This design was run with a modified .lib file in place of the original IHP SG13G2 PDK's. Gate delays, capacitances and power were changed (see the excerpt below), so these are not the results of the original IHP SG13G2. The PDK's .lef, .gds and wire RC files are unchanged.

File: src/rtl/uart_pkg.sv
// Shared definitions for the UART receive path and the handshake controller.
//   HS_RB / HS_FH     : handshake byte codes pre-decoded by the receiver
//   uart_rx_state_t   : receiver FSM state encoding
//   SYNC_DEPTH        : flop count of the rxd synchroniser
//   clks_per_bit()    : system clocks per serial bit, truncated
package uart_pkg;

  localparam logic [7:0] HS_RB = 8'hAA;
  localparam logic [7:0] HS_FH = 8'hDD;

  localparam int SYNC_DEPTH = 2;

  typedef enum logic [2:0] {
    WAIT_IDLE = 3'd0,
    IDLE      = 3'd1,
    START     = 3'd2,
    DATA      = 3'd3,
    STOP      = 3'd4
  } uart_rx_state_t;

  function automatic int clks_per_bit(input int clk_hz, input int baud);
    return clk_hz / baud;
  endfunction

endpackage

File: src/rtl/uart_sync.sv
// Multi-flop synchroniser for a single asynchronous input.
//   clk      : destination clock
//   rst_n    : asynchronous active-low reset, loads RESET_VAL into every stage
//   d        : asynchronous input
//   q        : synchronised output, DEPTH cycles behind d
module uart_sync #(
  parameter int   DEPTH     = 2,
  parameter logic RESET_VAL = 1'b1
) (
  input  logic clk,
  input  logic rst_n,
  input  logic d,
  output logic q
);

  logic [DEPTH-1:0] stages;

  always_ff @(posedge clk or negedge rst_n) begin
    if (!rst_n) begin
      stages <= {DEPTH{RESET_VAL}};
    end else begin
      stages <= {stages[DEPTH-2:0], d};
    end
  end

  assign q = stages[DEPTH-1];

endmodule

File: src/rtl/uart_rx.sv
// 8N1 UART receiver with mid-bit sampling and handshake byte pre-decode.
//   clk          : system clock
//   rst_n        : asynchronous active-low reset
//   rxd          : raw serial line, idle high, asynchronous to clk
//   rx_data      : last good byte, held until the next one
//   rx_valid     : one-cycle strobe, rx_data valid this cycle
//   rx_frame_err : one-cycle strobe, stop bit sampled low
//   hs_rb        : with rx_valid when the byte is HS_RB
//   hs_fh        : with rx_valid when the byte is HS_FH
//   rx_busy      : high while a frame is being received (START/DATA/STOP)
//
// state     | meaning
// ----------+-------------------------------------------------------------
// WAIT_IDLE | line not yet seen idle (after reset or framing error)
// IDLE      | line idle, waiting for a falling edge
// START     | counting to the middle of the start bit to confirm it
// DATA      | sampling the eight data bits one bit period apart
// STOP      | sampling the stop bit, emitting the byte or an error
module uart_rx
  import uart_pkg::*;
#(
  parameter int CLK_FREQ_HZ = 7_000_000,
  parameter int BAUD_RATE   = 115200
) (
  input  logic       clk,
  input  logic       rst_n,
  input  logic       rxd,
  output logic [7:0] rx_data,
  output logic       rx_valid,
  output logic       rx_frame_err,
  output logic       hs_rb,
  output logic       hs_fh,
  output logic       rx_busy
);

  localparam int CPB   = clks_per_bit(CLK_FREQ_HZ, BAUD_RATE);
  localparam int HALF  = CPB / 2;
  localparam int CNT_W = $clog2(CPB);

  localparam logic [CNT_W-1:0] CNT_BIT    = CNT_W'(CPB - 1);
  localparam logic [CNT_W-1:0] CNT_HALF   = CNT_W'(HALF - 1);
  localparam logic [CNT_W-1:0] CNT_SETTLE = CNT_W'(SYNC_DEPTH);

  logic           rxd_s;
  uart_rx_state_t state;
  logic [CNT_W-1:0] cnt;
  logic [2:0]     bit_idx;
  logic [7:0]     shreg;

  uart_sync #(
    .DEPTH     (SYNC_DEPTH),
    .RESET_VAL (1'b1)
  ) u_sync (
    .clk   (clk),
    .rst_n (rst_n),
    .d     (rxd),
    .q     (rxd_s)
  );

  always_ff @(posedge clk or negedge rst_n) begin
    if (!rst_n) begin
      state        <= WAIT_IDLE;
      cnt          <= '0;
      bit_idx      <= '0;
      shreg        <= '0;
      rx_data      <= '0;
      rx_valid     <= 1'b0;
      rx_frame_err <= 1'b0;
      hs_rb        <= 1'b0;
      hs_fh        <= 1'b0;
      rx_busy      <= 1'b0;
    end else begin
      rx_valid     <= 1'b0;
      rx_frame_err <= 1'b0;
      hs_rb        <= 1'b0;
      hs_fh        <= 1'b0;

      case (state)
        // The synchroniser resets high, so its first SYNC_DEPTH outputs after
        // reset are not real line samples. Requiring SYNC_DEPTH+1 consecutive
        // highs keeps a line held low through reset from looking idle.
        WAIT_IDLE: begin
          rx_busy <= 1'b0;
          if (!rxd_s) begin
            cnt <= '0;
          end else if (cnt == CNT_SETTLE) begin
            cnt   <= '0;
            state <= IDLE;
          end else begin
            cnt <= cnt + 1'b1;
          end
        end

        IDLE: begin
          if (!rxd_s) begin
            cnt     <= '0;
            rx_busy <= 1'b1;
            state   <= START;
          end
        end

        START: begin
          if (cnt == CNT_HALF) begin
            cnt <= '0;
            if (!rxd_s) begin
              bit_idx <= '0;
              state   <= DATA;
            end else begin
              rx_busy <= 1'b0;
              state   <= IDLE;
            end
          end else begin
            cnt <= cnt + 1'b1;
          end
        end

        DATA: begin
          if (cnt == CNT_BIT) begin
            cnt     <= '0;
            shreg   <= {rxd_s, shreg[7:1]};
            bit_idx <= bit_idx + 1'b1;
            if (bit_idx == 3'd7) begin
              state <= STOP;
            end
          end else begin
            cnt <= cnt + 1'b1;
          end
        end

        // Leaving at mid-stop-bit gives half a bit of slack before the next
        // start edge of a back-to-back frame.
        STOP: begin
          if (cnt == CNT_BIT) begin
            cnt     <= '0;
            rx_busy <= 1'b0;
            if (rxd_s) begin
              rx_data  <= shreg;
              rx_valid <= 1'b1;
              hs_rb    <= (shreg == HS_RB);
              hs_fh    <= (shreg == HS_FH);
              state    <= IDLE;
            end else begin
              rx_frame_err <= 1'b1;
              state        <= WAIT_IDLE;
            end
          end else begin
            cnt <= cnt + 1'b1;
          end
        end

        default: begin
          cnt     <= '0;
          rx_busy <= 1'b0;
          state   <= WAIT_IDLE;
        end
      endcase
    end
  end

endmodule

File: config.mk
export PLATFORM = ihp-sg13g2
export DESIGN_NAME = uart_rx
export DESIGN_NICKNAME = d
export VERILOG_FILES = /design/src/rtl/uart_pkg.sv /design/src/rtl/uart_sync.sv /design/src/rtl/uart_rx.sv
export SDC_FILE = /design/constraint.sdc
export NUM_CORES = 1
export LEC_CHECK = 0
export ABC_CLOCK_PERIOD_IN_PS = 800
export BUFFER_PORTS_ARGS = -buffer_cell sg13g2_buf_1
export CAP_MARGIN = 20
export CORE_MARGIN = 22
export CORE_UTILIZATION = 30
export CTS_CLUSTER_SIZE = 5
export DETAILED_ROUTE_END_ITERATION = 10
export LIB_FILES = /design/modified/sg13g2_stdcell_typ_1p20V_25C.lib
export MAX_ROUTING_LAYER = Metal4
export PLACE_DENSITY = 0.49
export SLEW_MARGIN = 20
export SYNTH_ARGS = -nofsm -noshare
export SYNTH_HDL_FRONTEND = slang
export SYNTH_SLANG_ARGS = --single-unit
File: constraint.sdc
create_clock -name clk -period 0.8 [get_ports clk]
set_input_delay 0 -clock clk [delete_from_list [all_inputs] [get_ports clk]]
set_output_delay 0 -clock clk [all_outputs]
set_load 0.01 [all_outputs]
File: ihp-sg13g2_excerpts/config.mk
# From ihp-sg13g2/config.mk (excerpt)
# A value set with ?= is a default, which the design's own settings replace.
export DONT_USE_CELLS += \
sg13g2_lgcp_1 \
sg13g2_sighold \
sg13g2_slgcp_1 \
sg13g2_dfrbp_2
export IO_PLACER_V ?= Metal2
export IO_PLACER_H ?= Metal3
export CORE_MARGIN ?= 17.5
export PLACE_DENSITY ?= 0.65
export MIN_ROUTING_LAYER    ?= Metal2
export MAX_ROUTING_LAYER    ?= Metal5
File: ihp-sg13g2_excerpts/tech.lef
# From ihp-sg13g2/lef/sg13g2_tech.lef (excerpt)
LAYER Metal2
  TYPE ROUTING ;
  DIRECTION VERTICAL ;
  PITCH 0.48 ;
  WIDTH 0.20 ;
END Metal2
LAYER Metal3
  TYPE ROUTING ;
  DIRECTION HORIZONTAL ;
  PITCH 0.42 ;
  WIDTH 0.20 ;
END Metal3
LAYER Metal4
  TYPE ROUTING ;
  DIRECTION VERTICAL ;
  PITCH 0.48 ;
  WIDTH 0.20 ;
END Metal4
LAYER Metal5
  TYPE ROUTING ;
  DIRECTION HORIZONTAL ;
  PITCH 0.42 ;
  WIDTH 0.20 ;
END Metal5
# From ihp-sg13g2/lef/sg13g2_stdcell.lef (excerpt)
SITE CoreSite
  CLASS CORE ;
  SIZE 0.48 BY 3.78 ;
END CoreSite
File: ihp-sg13g2_excerpts/setRC.tcl
# From ihp-sg13g2/setRC.tcl (excerpt)
# Resistance in kohm and capacitance in pF, per um of wire. Final timing uses extracted values instead.
set_layer_rc -layer Metal2 -resistance 2.53519E-03 -capacitance 1.69121E-04
set_layer_rc -layer Metal3 -resistance 1.54329E-03 -capacitance 1.82832E-04
set_layer_rc -layer Metal4 -resistance 6.31424E-04 -capacitance 1.66454E-04
set_layer_rc -layer Metal5 -resistance 6.84051E-04 -capacitance 8.57431E-05
set_wire_rc -signal -resistance 2.07259E-03 -capacitance 1.73072E-04
set_wire_rc -clock -resistance 2.48603E-03 -capacitance 1.44812E-04
File: ihp-sg13g2_excerpts/modified/cells.lib
/* Modified .lib (not the original IHP SG13G2 values) */
/* An excerpt, not the whole library; the values are the modified ones that the flow read. It holds,
   for a selection of cell families, the type with the most total area after synthesis (run 1). Some
   cells of the worst setup path after synthesis (run 1) are included. Some of that path's arcs have
   their delay table, with only the index points near the path's slews and loads. Of an arc's
   conditions, only those that set its delay on the path are kept. The other tables are samples, cut
   to their first index points. Other cells, attributes and tables are omitted. */
/* /design/modified/sg13g2_stdcell_typ_1p20V_25C.lib (modified) */
library (sg13g2_stdcell_typ_1p20V_25C) {
  delay_model : table_lookup;
  capacitive_load_unit (1,pf);
  leakage_power_unit : "1pW";
  time_unit : "1ns";
  voltage_unit : "1V";
  input_threshold_pct_fall : 50;
  input_threshold_pct_rise : 50;
  nom_voltage : 1.2;
  output_threshold_pct_fall : 50;
  output_threshold_pct_rise : 50;
  slew_lower_threshold_pct_fall : 20;
  slew_lower_threshold_pct_rise : 20;
  slew_upper_threshold_pct_fall : 80;
  slew_upper_threshold_pct_rise : 80;
  power_lut_template (POWER_7x7ds1) {
    variable_1 : input_transition_time;
    variable_2 : total_output_net_capacitance;
  }
  lu_table_template (TIMING_DELAY_7x7ds1) {
    variable_1 : input_net_transition;
    variable_2 : total_output_net_capacitance;
  }
  power_lut_template (passive_POWER_7x1ds1) {
    variable_1 : input_transition_time;
  }
  cell (sg13g2_a21oi_1) {
    area : 9.072;
    cell_leakage_power : 56.0937;
    pin (Y) {
      direction : "output";
      function : "!((A1*A2)+B1)";
    }
    pin (A1) {
      direction : "input";
      capacitance : 0.00301392;
    }
    pin (A2) {
      direction : "input";
      capacitance : 0.00304949;
    }
    pin (B1) {
      direction : "input";
      capacitance : 0.00287829;
    }
  }
  cell (sg13g2_a221oi_1) {
    area : 14.5152;
    pin (Y) {
      direction : "output";
      function : "!((A1*A2)+(B1*B2)+C1)";
      timing () {
        related_pin : "A1";
        timing_sense : negative_unate;
        timing_type : combinational;
        when : "(A2 * B1 * !B2 * !C1)";
        cell_rise (TIMING_DELAY_7x7ds1) {
          index_1 ("0.0186, 0.0966");
          index_2 ("0.001, 0.0234");
          values ( \
            "0.0800925, 0.230513", \
            "0.101353, 0.25335" \
          );
        }
      }
    }
    pin (A1) {
      direction : "input";
      capacitance : 0.00296655;
    }
    pin (A2) {
      direction : "input";
      capacitance : 0.00300247;
    }
    pin (B1) {
      direction : "input";
      capacitance : 0.00292453;
    }
    pin (B2) {
      direction : "input";
      capacitance : 0.00302059;
    }
    pin (C1) {
      direction : "input";
      capacitance : 0.0028559;
    }
  }
  cell (sg13g2_and2_1) {
    area : 9.072;
    cell_leakage_power : 59.1723;
    pin (X) {
      direction : "output";
      function : "(A*B)";
    }
    pin (A) {
      direction : "input";
      capacitance : 0.00256799;
    }
    pin (B) {
      direction : "input";
      capacitance : 0.00256148;
    }
  }
  cell (sg13g2_and4_1) {
    area : 14.5152;
    pin (X) {
      direction : "output";
      function : "(A*B*C*D)";
      timing () {
        related_pin : "C";
        timing_sense : positive_unate;
        timing_type : combinational;
        cell_rise (TIMING_DELAY_7x7ds1) {
          index_1 ("0.0186, 0.0966, 0.174");
          index_2 ("0.001, 0.0234, 0.039");
          values ( \
            "0.132963, 0.214514, 0.258732", \
            "0.160705, 0.242539, 0.287069", \
            "0.18185, 0.264809, 0.309459" \
          );
        }
      }
    }
    pin (A) {
      direction : "input";
      capacitance : 0.00239347;
    }
    pin (B) {
      direction : "input";
      capacitance : 0.00252075;
    }
    pin (C) {
      direction : "input";
      capacitance : 0.0025161;
    }
    pin (D) {
      direction : "input";
      capacitance : 0.00252414;
    }
  }
  cell (sg13g2_buf_2) {
    area : 9.072;
    cell_leakage_power : 116.189;
    pin (X) {
      direction : "output";
      function : "A";
      timing () {
        related_pin : "A";
        timing_sense : positive_unate;
        timing_type : combinational;
        cell_rise (TIMING_DELAY_7x7ds1) {
          index_1 ("0.0186, 0.0966, 0.174");
          index_2 ("0.001, 0.0468, 0.078");
          values ( \
            "0.0414905, 0.0933895, 0.125776", \
            "0.0691962, 0.121895, 0.154246", \
            "0.0871224, 0.140917, 0.173318" \
          );
        }
      }
    }
    pin (A) {
      direction : "input";
      capacitance : 0.00180729;
    }
  }
  cell (sg13g2_dfrbpq_1) {
    area : 48.9888;
    cell_leakage_power : 239.943;
    pin (Q) {
      direction : "output";
      function : "IQ";
      timing () {
        related_pin : "CLK";
        timing_sense : non_unate;
        timing_type : rising_edge;
        cell_rise (TIMING_DELAY_7x7ds1) {
          index_1 ("0.0186, 0.0966");
          index_2 ("0.001, 0.0234, 0.039");
          values ( \
            "0.0828454, 0.117425, 0.140382", \
            "0.102758, 0.137642, 0.160661" \
          );
        }
      }
    }
    pin (CLK) {
      direction : "input";
      capacitance : 0.00224344;
      internal_power () {
        rise_power (passive_POWER_7x1ds1) {
          index_1 ("0.0186, 0.0966");
          values ( \
            "0.013919, 0.0134322" \
          );
        }
      }
    }
    pin (D) {
      direction : "input";
      capacitance : 0.00114989;
    }
    pin (RESET_B) {
      direction : "input";
      capacitance : 0.00412019;
    }
    ff (IQ,IQN) {
      clear : "RESET_B'";
      clocked_on : "CLK";
      next_state : "D";
    }
  }
  cell (sg13g2_inv_1) {
    area : 5.4432;
    cell_leakage_power : 40.9521;
    pin (Y) {
      direction : "output";
      function : "!(A)";
      timing () {
        related_pin : "A";
        timing_sense : negative_unate;
        timing_type : combinational;
        cell_rise (TIMING_DELAY_7x7ds1) {
          index_1 ("0.0186, 0.0966, 0.174");
          index_2 ("0.001, 0.0234, 0.039");
          values ( \
            "0.0133671, 0.055183, 0.0832891", \
            "0.0258917, 0.0827964, 0.112022", \
            "0.0321485, 0.10467, 0.137304" \
          );
        }
      }
    }
    pin (A) {
      direction : "input";
      capacitance : 0.00220794;
    }
  }
  cell (sg13g2_mux2_1) {
    area : 18.144;
    cell_leakage_power : 140.413;
    pin (X) {
      direction : "output";
      function : "(!S*A0)+(S*A1)";
      timing () {
        related_pin : "S";
        timing_sense : negative_unate;
        timing_type : combinational;
        when : "(A0 * !A1)";
        cell_rise (TIMING_DELAY_7x7ds1) {
          index_1 ("0.0186, 0.0966");
          index_2 ("0.001, 0.0234, 0.039");
          values ( \
            "0.0982277, 0.157083, 0.194214", \
            "0.126534, 0.185478, 0.22262" \
          );
        }
      }
      internal_power () {
        related_pin : "S";
        rise_power (POWER_7x7ds1) {
          index_1 ("0.0186, 0.0966, 0.174");
          index_2 ("0.001, 0.0234, 0.039");
          values ( \
            "0.0123444, 0.012862, 0.0128994", \
            "0.0122202, 0.0127116, 0.012791", \
            "0.0121778, 0.0125728, 0.0126566" \
          );
        }
      }
    }
    pin (A0) {
      direction : "input";
      capacitance : 0.00255811;
    }
    pin (A1) {
      direction : "input";
      capacitance : 0.00265384;
    }
    pin (S) {
      direction : "input";
      capacitance : 0.00464629;
    }
  }
  cell (sg13g2_nand3_1) {
    area : 9.072;
    cell_leakage_power : 33.1302;
    pin (Y) {
      direction : "output";
      function : "!(A*B*C)";
      timing () {
        related_pin : "A";
        timing_sense : negative_unate;
        timing_type : combinational;
        cell_fall (TIMING_DELAY_7x7ds1) {
          index_1 ("0.0186, 0.0966, 0.174");
          index_2 ("0.001, 0.0234, 0.039");
          values ( \
            "0.0294328, 0.120763, 0.183115", \
            "0.0465118, 0.145444, 0.208152", \
            "0.0573742, 0.16906, 0.233009" \
          );
        }
      }
      internal_power () {
        related_pin : "C";
        rise_power (POWER_7x7ds1) {
          index_1 ("0.0186, 0.0966");
          index_2 ("0.001, 0.0234");
          values ( \
            "0.00346927, 0.00348685", \
            "0.00315609, 0.00332946" \
          );
        }
      }
    }
    pin (A) {
      direction : "input";
      capacitance : 0.0025342;
    }
    pin (B) {
      direction : "input";
      capacitance : 0.00264835;
    }
    pin (C) {
      direction : "input";
      capacitance : 0.00262167;
    }
  }
  cell (sg13g2_nor2_1) {
    area : 7.2576;
    cell_leakage_power : 36.4863;
    pin (Y) {
      direction : "output";
      function : "!(A+B)";
      timing () {
        related_pin : "A";
        timing_sense : negative_unate;
        timing_type : combinational;
        cell_rise (TIMING_DELAY_7x7ds1) {
          index_1 ("0.0186, 0.0966");
          index_2 ("0.001, 0.0234");
          values ( \
            "0.0318804, 0.131417", \
            "0.0498641, 0.15507" \
          );
        }
      }
    }
    pin (A) {
      direction : "input";
      capacitance : 0.00255417;
    }
    pin (B) {
      direction : "input";
      capacitance : 0.00245201;
    }
  }
  cell (sg13g2_o21ai_1) {
    area : 9.072;
    cell_leakage_power : 62.0536;
    pin (Y) {
      direction : "output";
      function : "!((A1+A2)*B1)";
      timing () {
        related_pin : "A1";
        timing_sense : negative_unate;
        timing_type : combinational;
        cell_rise (TIMING_DELAY_7x7ds1) {
          index_1 ("0.0186, 0.0966");
          index_2 ("0.001, 0.0234");
          values ( \
            "0.0407733, 0.136412", \
            "0.0581625, 0.15618" \
          );
        }
      }
    }
    pin (A1) {
      direction : "input";
      capacitance : 0.00340527;
    }
    pin (A2) {
      direction : "input";
      capacitance : 0.00337401;
    }
    pin (B1) {
      direction : "input";
      capacitance : 0.00324173;
    }
  }
  cell (sg13g2_xor2_1) {
    area : 14.5152;
    cell_leakage_power : 121.979;
    pin (X) {
      direction : "output";
      function : "(A^B)";
      timing () {
        related_pin : "A";
        timing_sense : non_unate;
        timing_type : combinational;
        cell_rise (TIMING_DELAY_7x7ds1) {
          index_1 ("0.0186, 0.0966, 0.174");
          index_2 ("0.001, 0.0234");
          values ( \
            "0.0346485, 0.112494", \
            "0.0515304, 0.132023", \
            "0.0618615, 0.148462" \
          );
        }
      }
    }
    pin (A) {
      direction : "input";
      capacitance : 0.00551546;
    }
    pin (B) {
      direction : "input";
      capacitance : 0.00493019;
    }
  }
}
(results with the modified .lib)
# Word-level counts from Yosys, hierarchy flattened
# Index checks and enable logic that the tools add are counted.
[op_classes]
n_eq_ne = 19
n_reduce_logical = 8
bitwise_logic = 1
muxes = 37
addsub = 2
[op_table]
columns = ["operator", "count"]
rows = [
  ["3-bit two-way mux", 10],
  ["6-bit two-way mux", 5],
  ["6-bit case mux with 4 select lines", 1],
  ["1-bit two-way mux", 17],
  ["8-bit == test (second input constant)", 2],
  ["3-bit case mux with 5 select lines", 1],
  ["2-bit inequality test (second input constant)", 7],
  ["7-bit AND reduction", 1],
  ["6-bit by 1-bit adder with 6-bit output (second input constant)", 1],
  ["3-bit by 2-bit == test with 1-bit output (second input constant)", 2],
  ["3-bit == test (second input constant)", 2],
  ["6-bit by 2-bit == test with 1-bit output (second input constant)", 1],
  ["6-bit by 5-bit == test with 1-bit output (second input constant)", 1],
  ["6-bit == test (second input constant)", 1],
  ["3-bit case mux with 2 select lines", 1],
  ["5-bit AND reduction", 1],
  ["2-bit by 1-bit inequality test with 1-bit output (second input constant)", 2],
  ["1-bit case mux with 4 select lines", 1],
  ["4-bit AND reduction", 1],
  ["3-bit by 1-bit adder with 3-bit output (second input constant)", 1],
  ["3-bit by 1-bit == test with 1-bit output (second input constant)", 1],
  ["3-bit zero test", 1],
  ["3-bit AND reduction", 1],
  ["2-bit two-way mux", 1],
  ["other kinds (4)", 4],
]
[totals]
reg_bits = 35
input_bits = 3
elab_cells = 78
output_inout_bits = 13

# Depth between registers and ports, before layout
# Gate-level depths: netlist (run 1).
[logic_depth]
depth_word = 4
mapped_depth = 7
ltp_nobuf = 5

# By module
# Synthesis (run 1) repeated with hierarchy kept, for this count alone.
[hier_totals]
hier_cells = 158
area_unflattened_um2 = 3086.2
[by_module_without_submodules]
columns = ["mod", "area_per_inst_um2", "cells_each", "n_inst", "seq_area_each_um2"]
rows = [
  ["uart_rx", 2966.5, 154, 1, 1616.6],
  ["uart_sync", 119.8, 4, 1, 98.0],
]

# Worst setup path before layout (run 1)
# Ideal clock, no wire load.
[synth_timing]
path_kind = "register -> register"
start = "register cnt[3]"
end = "register state[0]"
arrival_ns = 0.671
required_ns = 0.738
setup_slack_ns = 0.068
path_stages_with_launch = 6
period_less_slack_ns = 0.732
path_cell_list = "dfrbpq_1 -> and4_1 -> nand2_2 -> a221oi_1 -> nand3_1 -> mux2_1"
[synth_via]
elab_chain_len = 3
word_cells_on_any_way = 8
cone_classes = "eq/ne: 7; reduce/logical: 1"
[synth_rtl]
columns = ["element", "line_no", "source"]
rows = [
  ["start, declared", "uart_rx.sv:46", "logic [CNT_W-1:0] cnt;"],
  ["start signal, assigned", "uart_rx.sv:90", "cnt <= cnt + 1'b1;"],
  ["start signal, assigned", "uart_rx.sv:113", "cnt <= cnt + 1'b1;"],
  ["start signal, assigned", "uart_rx.sv:126", "cnt <= cnt + 1'b1;"],
  ["6-bit == test (tied with other cells)", "uart_rx.sv:118, uart_rx.sv:133", ""],
  ["2-bit inequality test (no source line)", "n/a", ""],
  ["7-bit AND reduction (no source line) *", "n/a", ""],
  ["end signal, assigned", "uart_rx.sv:123", "state <= STOP;"],
  ["end signal, assigned", "uart_rx.sv:141", "state <= IDLE;"],
  ["end signal, assigned", "uart_rx.sv:144", "state <= WAIT_IDLE;"],
  ["end, declared", "uart_rx.sv:45", "uart_rx_state_t state;"],
]
# Every way passes the cells marked *; elsewhere a longest branch is shown, timed or not.
# A chain may end at the register's enable or synchronous reset.

# Worst setup path after layout (run 1)
[layout_timing]
start = "register cnt[4]"
end = "register state[0]"
# The elaborated chain is that of the path after synthesis.

# Cells and area after synthesis (run 1), for the excerpt's cell types
[synth_cell_usage]
columns = ["cell_type", "count", "total_area_um2"]
rows = [
  ["dfrbpq_1", 35, 1714.6],
  ["mux2_1", 17, 308.4],
  ["nand3_1", 13, 117.9],
  ["o21ai_1", 11, 99.8],
  ["nor2_1", 13, 94.3],
  ["a21oi_1", 8, 72.6],
  ["a221oi_1", 4, 58.1],
  ["and2_1", 6, 54.4],
  ["inv_1", 10, 54.4],
  ["xor2_1", 3, 43.5],
  ["buf_2", 4, 36.3],
  ["and4_1", 1, 14.5],
  ["types not in the excerpt (13)", 39, 395.5],
  ["all cells", 164, 3064.5],
]

# Worst setup path after synthesis (run 1), arc by arc
# Ideal clock, no wire load.
[synth_path_start]
path_kind = "register -> register"
launch_clk_at_ns = 0.0000
[synth_arcs]
columns = ["cell_type", "pins", "edges", "input_transition_ns", "load_cap_pF", "cell_delay_ns"]
rows = [
  ["dfrbpq_1", "CLK -> Q", "rise -> rise", 0.0000, 0.0158, 0.1008],
  ["and4_1", "C -> X", "rise -> rise", 0.0391, 0.0080, 0.1656],
  ["nand2_2", "B -> Y", "rise -> fall", 0.0567, 0.0216, 0.0622],
  ["a221oi_1", "A1 -> Y", "fall -> rise", 0.0540, 0.0087, 0.1416],
  ["nand3_1", "A -> Y", "rise -> fall", 0.1324, 0.0078, 0.0833],
  ["mux2_1", "S -> X", "fall -> rise", 0.0699, 0.0011, 0.1172],
]
[synth_path_end]
arrival_ns = 0.6708
required_ns = 0.7383
setup_slack_ns = 0.0675

(results with the modified .lib)
==> metrics.cfg, run 1 <==
[timing]
whs_ns = 0.104
slew_viol_final = 0
setup_tns_ns = 0
min_period_over_period_pct = 96.8
final_hold_viol_count = 0
drv_fanout = 0
setup_viol = 0
relSlewSlack_pct = 93.8
max_freq_mhz = 1290
tightest_slew_ns = 0.156
rsz0062_at_grt = true
skew_ns = 0.00307
final.min_clock_period_ns = 0.775

[floorplanning]
taps = 0
placementRows = 26
start_util_pct = 30.9
ioPinCount = 16
die_w_um = 145
die_h_um = 145
core-area_um2 = 9910
die_area_um2 = 21000

[detailed_routing]
wl_per_cell_um = 23.7
vias = 1321
wl_metal3_mm = 2.33
drc_errors = 0
dr.pass1.iters = 4
wl_metal4_um = 40
vias_per_cell = 5.92
drtIter0Drc = 50
antenna_left = 0
wirelength_metal2_mm = 2.93
drt-total-wl_mm = 5.29

[critical_path]
max_stage_delay_ns = 0.17
crit_buf_inv = 1
crit_required_ns = 0.89
reg2reg_depth = 6
end_kind = flop
worstSetupPathType = reg -> reg
critical_path_depth = 6
worstPathCellList = and4_1 -> nand2_2 -> buf_8 -> a221oi_1 -> nand3_1 -> mux2_1
cp_max_fo = 5
critPathTopFamily = simple AND/OR/NAND/NOR gates
start_kind = flop
crit_slowest_cell = and4_1
cp.arrival_ns = 0.86

[yosys]
syn_area_um2 = 3060
seq_area_frac_synth_pct = 56.0
syn-num-nets = 167
ys_types = 25
synthTopCellsByCount = 35 x dfrbpq_1, 17 x mux2_1, 13 x nand3_1, 13 x nor2_1, 11 x o21ai_1
yosys_register_bits = 35
synth_area_per_cell_um2 = 18.7
synth_cells = 164
synth_top_area_share_pct = 56.0
synth_top_cells_by_area = dfrbpq_1 56%, mux2_1 10%, nand3_1 3.8%, o21ai_1 3.3%, nor2_1 3.1%
dominantRegCellSynth = dfrbpq_1
yosys_warnings = 1
yosysTopAreaCell = dfrbpq_1
yosysMostFrequentCell = dfrbpq_1

[layout]
layout.nets = 223
ff_latch_area_um2 = 1720
drive_above_1_share_pct = 8.97
antenna_cells = 0
fillerInstances = 635
multiInputGateArea_um2 = 1210
syn_to_final_growth_pct = 16.9

[clock_network]
cts_tree = done
cts-buffers-inserted = 9
insertion_delay_ns = 0.15
cts_sinks = 35
path_clk_slew_ns = 0.03
cts-root-buf = buf_4
clk_path_buf_depth = 2
ctsHtreeMaxLevel = 3

[pwr]
power.density_nw_per_um2 = 1580
vdd_drop_max_uv = 15600
leakage_nw = 217

[placement]
dpl.hpwl_mm = 4.06
place_congestion = 0.623
port_buffers = 15

[grt]
grt_pass1_wl_mm = 8.50
grt_use_total_pct = 5.07
antenna_found_initial = 0
grt_pass1_vias = 1387
grt-ovfl-total = 0
grt_max_degree = 9

[worst_hold_path]
worstHoldPathType = reg -> reg
holdPathStages = 0

[status]
status = completed

[flow_run]
drv_cap = 0

-- worst paths after layout --
| path | slack, ns | start | end |
|---|---|---|---|
| setup / recovery | 0.03 | cnt[4]$_DFFE_PN0P_ | state[0]$_DFFE_PN0P_ |
| hold / removal | 0.10 | u_sync.stages[0]$_DFF_PN1_ | u_sync.stages[1]$_DFF_PN1_ |
| setup reg to reg | 0.03 | cnt[4]$_DFFE_PN0P_ | state[0]$_DFFE_PN0P_ |
| hold reg to reg | 0.10 | u_sync.stages[0]$_DFF_PN1_ | u_sync.stages[1]$_DFF_PN1_ |
| max in group asynchronous | 0.25 | rst_n | hs_fh$_DFF_PN0_ |
| min in group asynchronous | 0.25 | rst_n | bit_idx[2]$_DFFE_PN0P_ |
-- final cells by class --
type                       count  share of cell area (%)
sequential                    35                    47.9
inverter                      10                    1.52
clock buffer                   9                    3.65
multi-input combinational    111                    33.8
timing repair buffer          53                    12.4
clock inverter                 5                   0.759
-- kinds of logic after synthesis --
logic type,Yosys count,share of synthesized area (%)
muxes,18,10.7
DFF,35,56.0
and+or+nand+nor,64,18.4
xor gates and xnor gates,5,2.37
AOI/OAI and AO/OA,24,7.93
buffers and inverters,18,4.68
-- layout by cell type, fill, tap and decap left out, types with 2 or more instances in the layout --
cell           instances
nor2b_1                7
buf_2                  4
dlygate4sd3_1          2
xor2_1                 3
nor2_1                12
mux2_1                17
buf_8                  2
inv_1                 15
a221oi_1               4
a21oi_1                8
and2_1                 6
nand3_1               13
buf_1                 45
buf_4                  9
nor3_1                 5
o21ai_1               11
nand2b_1               3
dfrbpq_2               2
dfrbpq_1              33
xnor2_1                2
nor4_1                 3
nand4_1                4
nand2_1                8
-- registers in the layout, indices dropped and copies added (netlist names) --
register       flops
rx_busy            1
bit_idx            3
rx_data            8
rx_frame_err       1
shreg              8
rx_valid           1
hs_rb              1
hs_fh              1
cnt                6
u_sync.stages      2
state              3
-- routing by layer --
layer	vias to the layer above	global-route usage [%]	part of all wire, %
Metal5	-	-	0
Metal4	0	0	0.76
Metal3	6	5.94	44
Metal2	602	9.01	55
Metal1	713	-	-
-- through the flow --
stage / utilization (%) / total power, mW / std cells / cell area, um2 / setup WS [ns]
finish: 36.2 / 5.67 / 223 / 3580 / 0.0254
global route: 36.2 / 5.91 / 223 / 3580 / -0.0289
CTS: 35.3 / 5.65 / 216 / 3490 / 0.00879
detailed placement: 33.3 / 4.60 / 200 / 3300 / 0.0151
global placement: 33.3 / 4.57 / 200 / 3300 / 0.0414
floorplan: - / 4.26 / 164 / 3060 / 0.0675
-- power by group --
group / internal, mW / switching [mW] / total (mW)
registers: 3.29 / 0.0965 / 3.39
clock network: 0.666 / 0.354 / 1.02
logic: 0.693 / 0.569 / 1.26
-- timing repair --
item                                   CTS  global route
endpoints found under the hold margin    3             0
hold buffers                             2             0
setup buffers                            0             7
resized for setup                        0             9
setup endpoints to repair                0            18
No activity file was read; power rests on OpenSTA's default activity.
==> run 2: changes to the inputs <==
--- a/config.mk
+++ b/config.mk
@@ -12,9 +12,12 @@
 export CORE_UTILIZATION = 30
 export CTS_CLUSTER_SIZE = 5
 export DETAILED_ROUTE_END_ITERATION = 10
+export GPL_ROUTABILITY_DRIVEN = 0
 export LIB_FILES = /design/modified/sg13g2_stdcell_typ_1p20V_25C.lib
 export MAX_ROUTING_LAYER = Metal4
 export PLACE_DENSITY = 0.49
+export SETUP_SLACK_MARGIN = 0.3
+export SKIP_CTS_REPAIR_TIMING = 1
 export SLEW_MARGIN = 20
 export SYNTH_ARGS = -nofsm -noshare
 export SYNTH_HDL_FRONTEND = slang
(results with the modified .lib)
==> run 2 against run 1 <==
Critical path depth grew 1. Clock power grew 5%. Via count grew 3.0%. Critical endpoint is now cnt[2]$_DFFE_PN0P_. Sequential share of layout area shrank 0.69 points.
==> metrics.cfg, run 2 (same netlist as run 1, synthesis figures left out) <==
[detailed_routing]
dr.pass1.iters = 4  ; unchanged
drtIter0Drc = 80  ; was 50
vias_per_cell = 6.05  ; was 5.92
drt-total-wl_mm = 5.60  ; was 5.29 mm
antenna_left = 0  ; unchanged
wl_per_cell_um = 24.9  ; was 23.7 um
drc_errors = 0  ; unchanged
vias = 1361  ; was 1321

[clock_network]
path_clk_slew_ns = 0.03  ; about the same
cts-root-buf = buf_4  ; unchanged
insertion_delay_ns = 0.15  ; about the same
clk_path_buf_depth = 2  ; unchanged
cts_sinks = 35  ; unchanged
ctsHtreeMaxLevel = 3  ; unchanged
cts-buffers-inserted = 9  ; unchanged
cts_tree = done  ; unchanged

[critical_path]
crit_required_ns = 0.89  ; about the same
worstSetupPathType = reg -> reg  ; unchanged
end_kind = flop  ; unchanged
start_kind = flop  ; unchanged
cp.arrival_ns = 0.87  ; was 0.86 ns
cp_max_fo = 5  ; unchanged

[floorplanning]
ioPinCount = 16  ; unchanged
taps = 0  ; unchanged
die_w_um = 145  ; unchanged
start_util_pct = 30.9  ; unchanged
die_h_um = 145  ; unchanged
die_area_um2 = 21000  ; unchanged
core-area_um2 = 9910  ; unchanged
placementRows = 26  ; unchanged

[timing]
final_hold_viol_count = 0  ; unchanged
setup_tns_ns = 0  ; unchanged
max_freq_mhz = 1280  ; was 1290 MHz
min_period_over_period_pct = 97.6  ; was 96.8%
skew_ns = 0.00486  ; was 0.00307 ns
whs_ns = 0.0113  ; was 0.104 ns
relSlewSlack_pct = 93.7  ; was 93.8%
tightest_slew_ns = 0.159  ; was 0.156 ns
drv_fanout = 0  ; unchanged
final.min_clock_period_ns = 0.781  ; was 0.775 ns
setup_viol = 0  ; unchanged
slew_viol_final = 0  ; unchanged
rsz0062_at_grt = true  ; unchanged

[worst_hold_path]
worstHoldPathType = in -> async  ; was reg -> reg

[layout]
final_common_cell = buf_1  ; unchanged
antenna_cells = 0  ; unchanged
multiInputGateArea_um2 = 1260  ; was 1210 um2
fillerInstances = 645  ; was 635
syn_to_final_growth_pct = 19.0  ; was 16.9%
ff_latch_area_um2 = 1720  ; about the same
final_cell_mix = 46 x buf_1, 30 x dfrbpq_1, 17 x mux2_1  ; was 45 x buf_1, 33 x dfrbpq_1, 17 x mux2_1
drive_above_1_share_pct = 16.0  ; was 8.97%
layout.nets = 223  ; unchanged
top_regs = rx_data: 8 flops, shreg: 8 flops, cnt: 6 flops  ; unchanged

[pwr]
leakage_nw = 214  ; was 217 nW
vdd_drop_max_uv = 11100  ; was 15600 uV
power.density_nw_per_um2 = 1610  ; was 1580 nW/um2

[placement]
dpl.hpwl_mm = 4.01  ; was 4.06 mm
port_buffers = 15  ; unchanged

[grt]
grt-ovfl-total = 0  ; unchanged
grt_use_total_pct = 5.06  ; was 5.07%
grt_pass1_wl_mm = 8.52  ; was 8.50 mm
grt_pass1_vias = 1342  ; was 1387
antenna_found_initial = 0  ; unchanged
grt_max_degree = 9  ; unchanged

[flow_run]
drv_cap = 0  ; unchanged

[status]
status = completed  ; unchanged

==> run 2: changes by cell type in the layout (fill, tap and decap cells not counted), moves of 2 or more <==
cell      previous run  this run
nor2_2               1         5
buf_4                9        11
a21oi_1              8         6
nor2b_2              0         2
dfrbpq_2             2         5
a21oi_2              0         2
nor2b_1              7         5
dfrbpq_1            33        30
nor2_1              12         8
==> run 2: worst paths after layout <==
kind,startpoint,end,slack [ns],depth (start not counted)
min reg2reg,u_sync.stages[0]$_DFF_PN1_,u_sync.stages[1]$_DFF_PN1_,0.10,0
min in group clk,u_sync.stages[0]$_DFF_PN1_,u_sync.stages[1]$_DFF_PN1_,0.10,0
max reg2reg,cnt[3]$_DFFE_PN0P_,cnt[2]$_DFFE_PN0P_,0.02,7
max,cnt[3]$_DFFE_PN0P_,cnt[2]$_DFFE_PN0P_,0.02,7
max in group asynchronous,rst_n,cnt[2]$_DFFE_PN0P_,0.60,2
min,rst_n,rx_data[7]$_DFFE_PN0P_,0.01,1
==> run 2: worst max-delay path: stages, from the launching register on <==
cell and delay [ns]:
dfrbpq_2 0.10, and4_1 0.17, nand2_2 0.06, buf_2 0.06
mux2_2 0.11, a221oi_1 0.10, buf_2 0.09, nor2_2 0.02
==> run 2: power by group <==
part | internal (mW) | total, mW | switching [mW]
logic | 0.760 | 1.35 | 0.595
clock network | 0.710 | 1.07 | 0.363
registers | 3.30 | 3.43 | 0.124
==> run 2: area by class of cell <==
class	count	share of cell area, %
Clock buffer	11	3.98
Clock inverter	5	0.746
Inverter	10	1.49
Multi-Input combinational cell	111	34.6
Sequential cell	35	47.3
Timing Repair Buffer	53	11.9
==> run 2: metrics by stage <==
step | instances | instance area (um2) | utilization (%) | total power, mW | setup slack (ns)
3_5_place_dp | 188 | 3240 | 32.7 | 4.58 | 0.0254
5_1_grt | 225 | 3650 | 36.8 | 6.09 | -0.0381
2_1_floorplan | 164 | 3140 | - | 4.37 | 0.0736
6_report | 225 | 3650 | 36.8 | 5.86 | 0.0192
4_1_cts | 204 | 3410 | 34.5 | 5.67 | 0.00632
3_3_place_gp | 188 | 3240 | 32.7 | 4.55 | 0.0356
==> run 2: per-layer routing <==
| metal | vias up | share of wire (%) | GRT usage [%] | wire length, um |
|---|---|---|---|---|
| Metal1 | 720 | - | - | - |
| Metal2 | 622 | 57 | 9.38 | 3190 |
| Metal3 | 19 | 41 | 5.61 | 2300 |
| Metal4 | 0 | 1.9 | 0 | 104 |
| Metal5 | - | 0 | - | 0 |
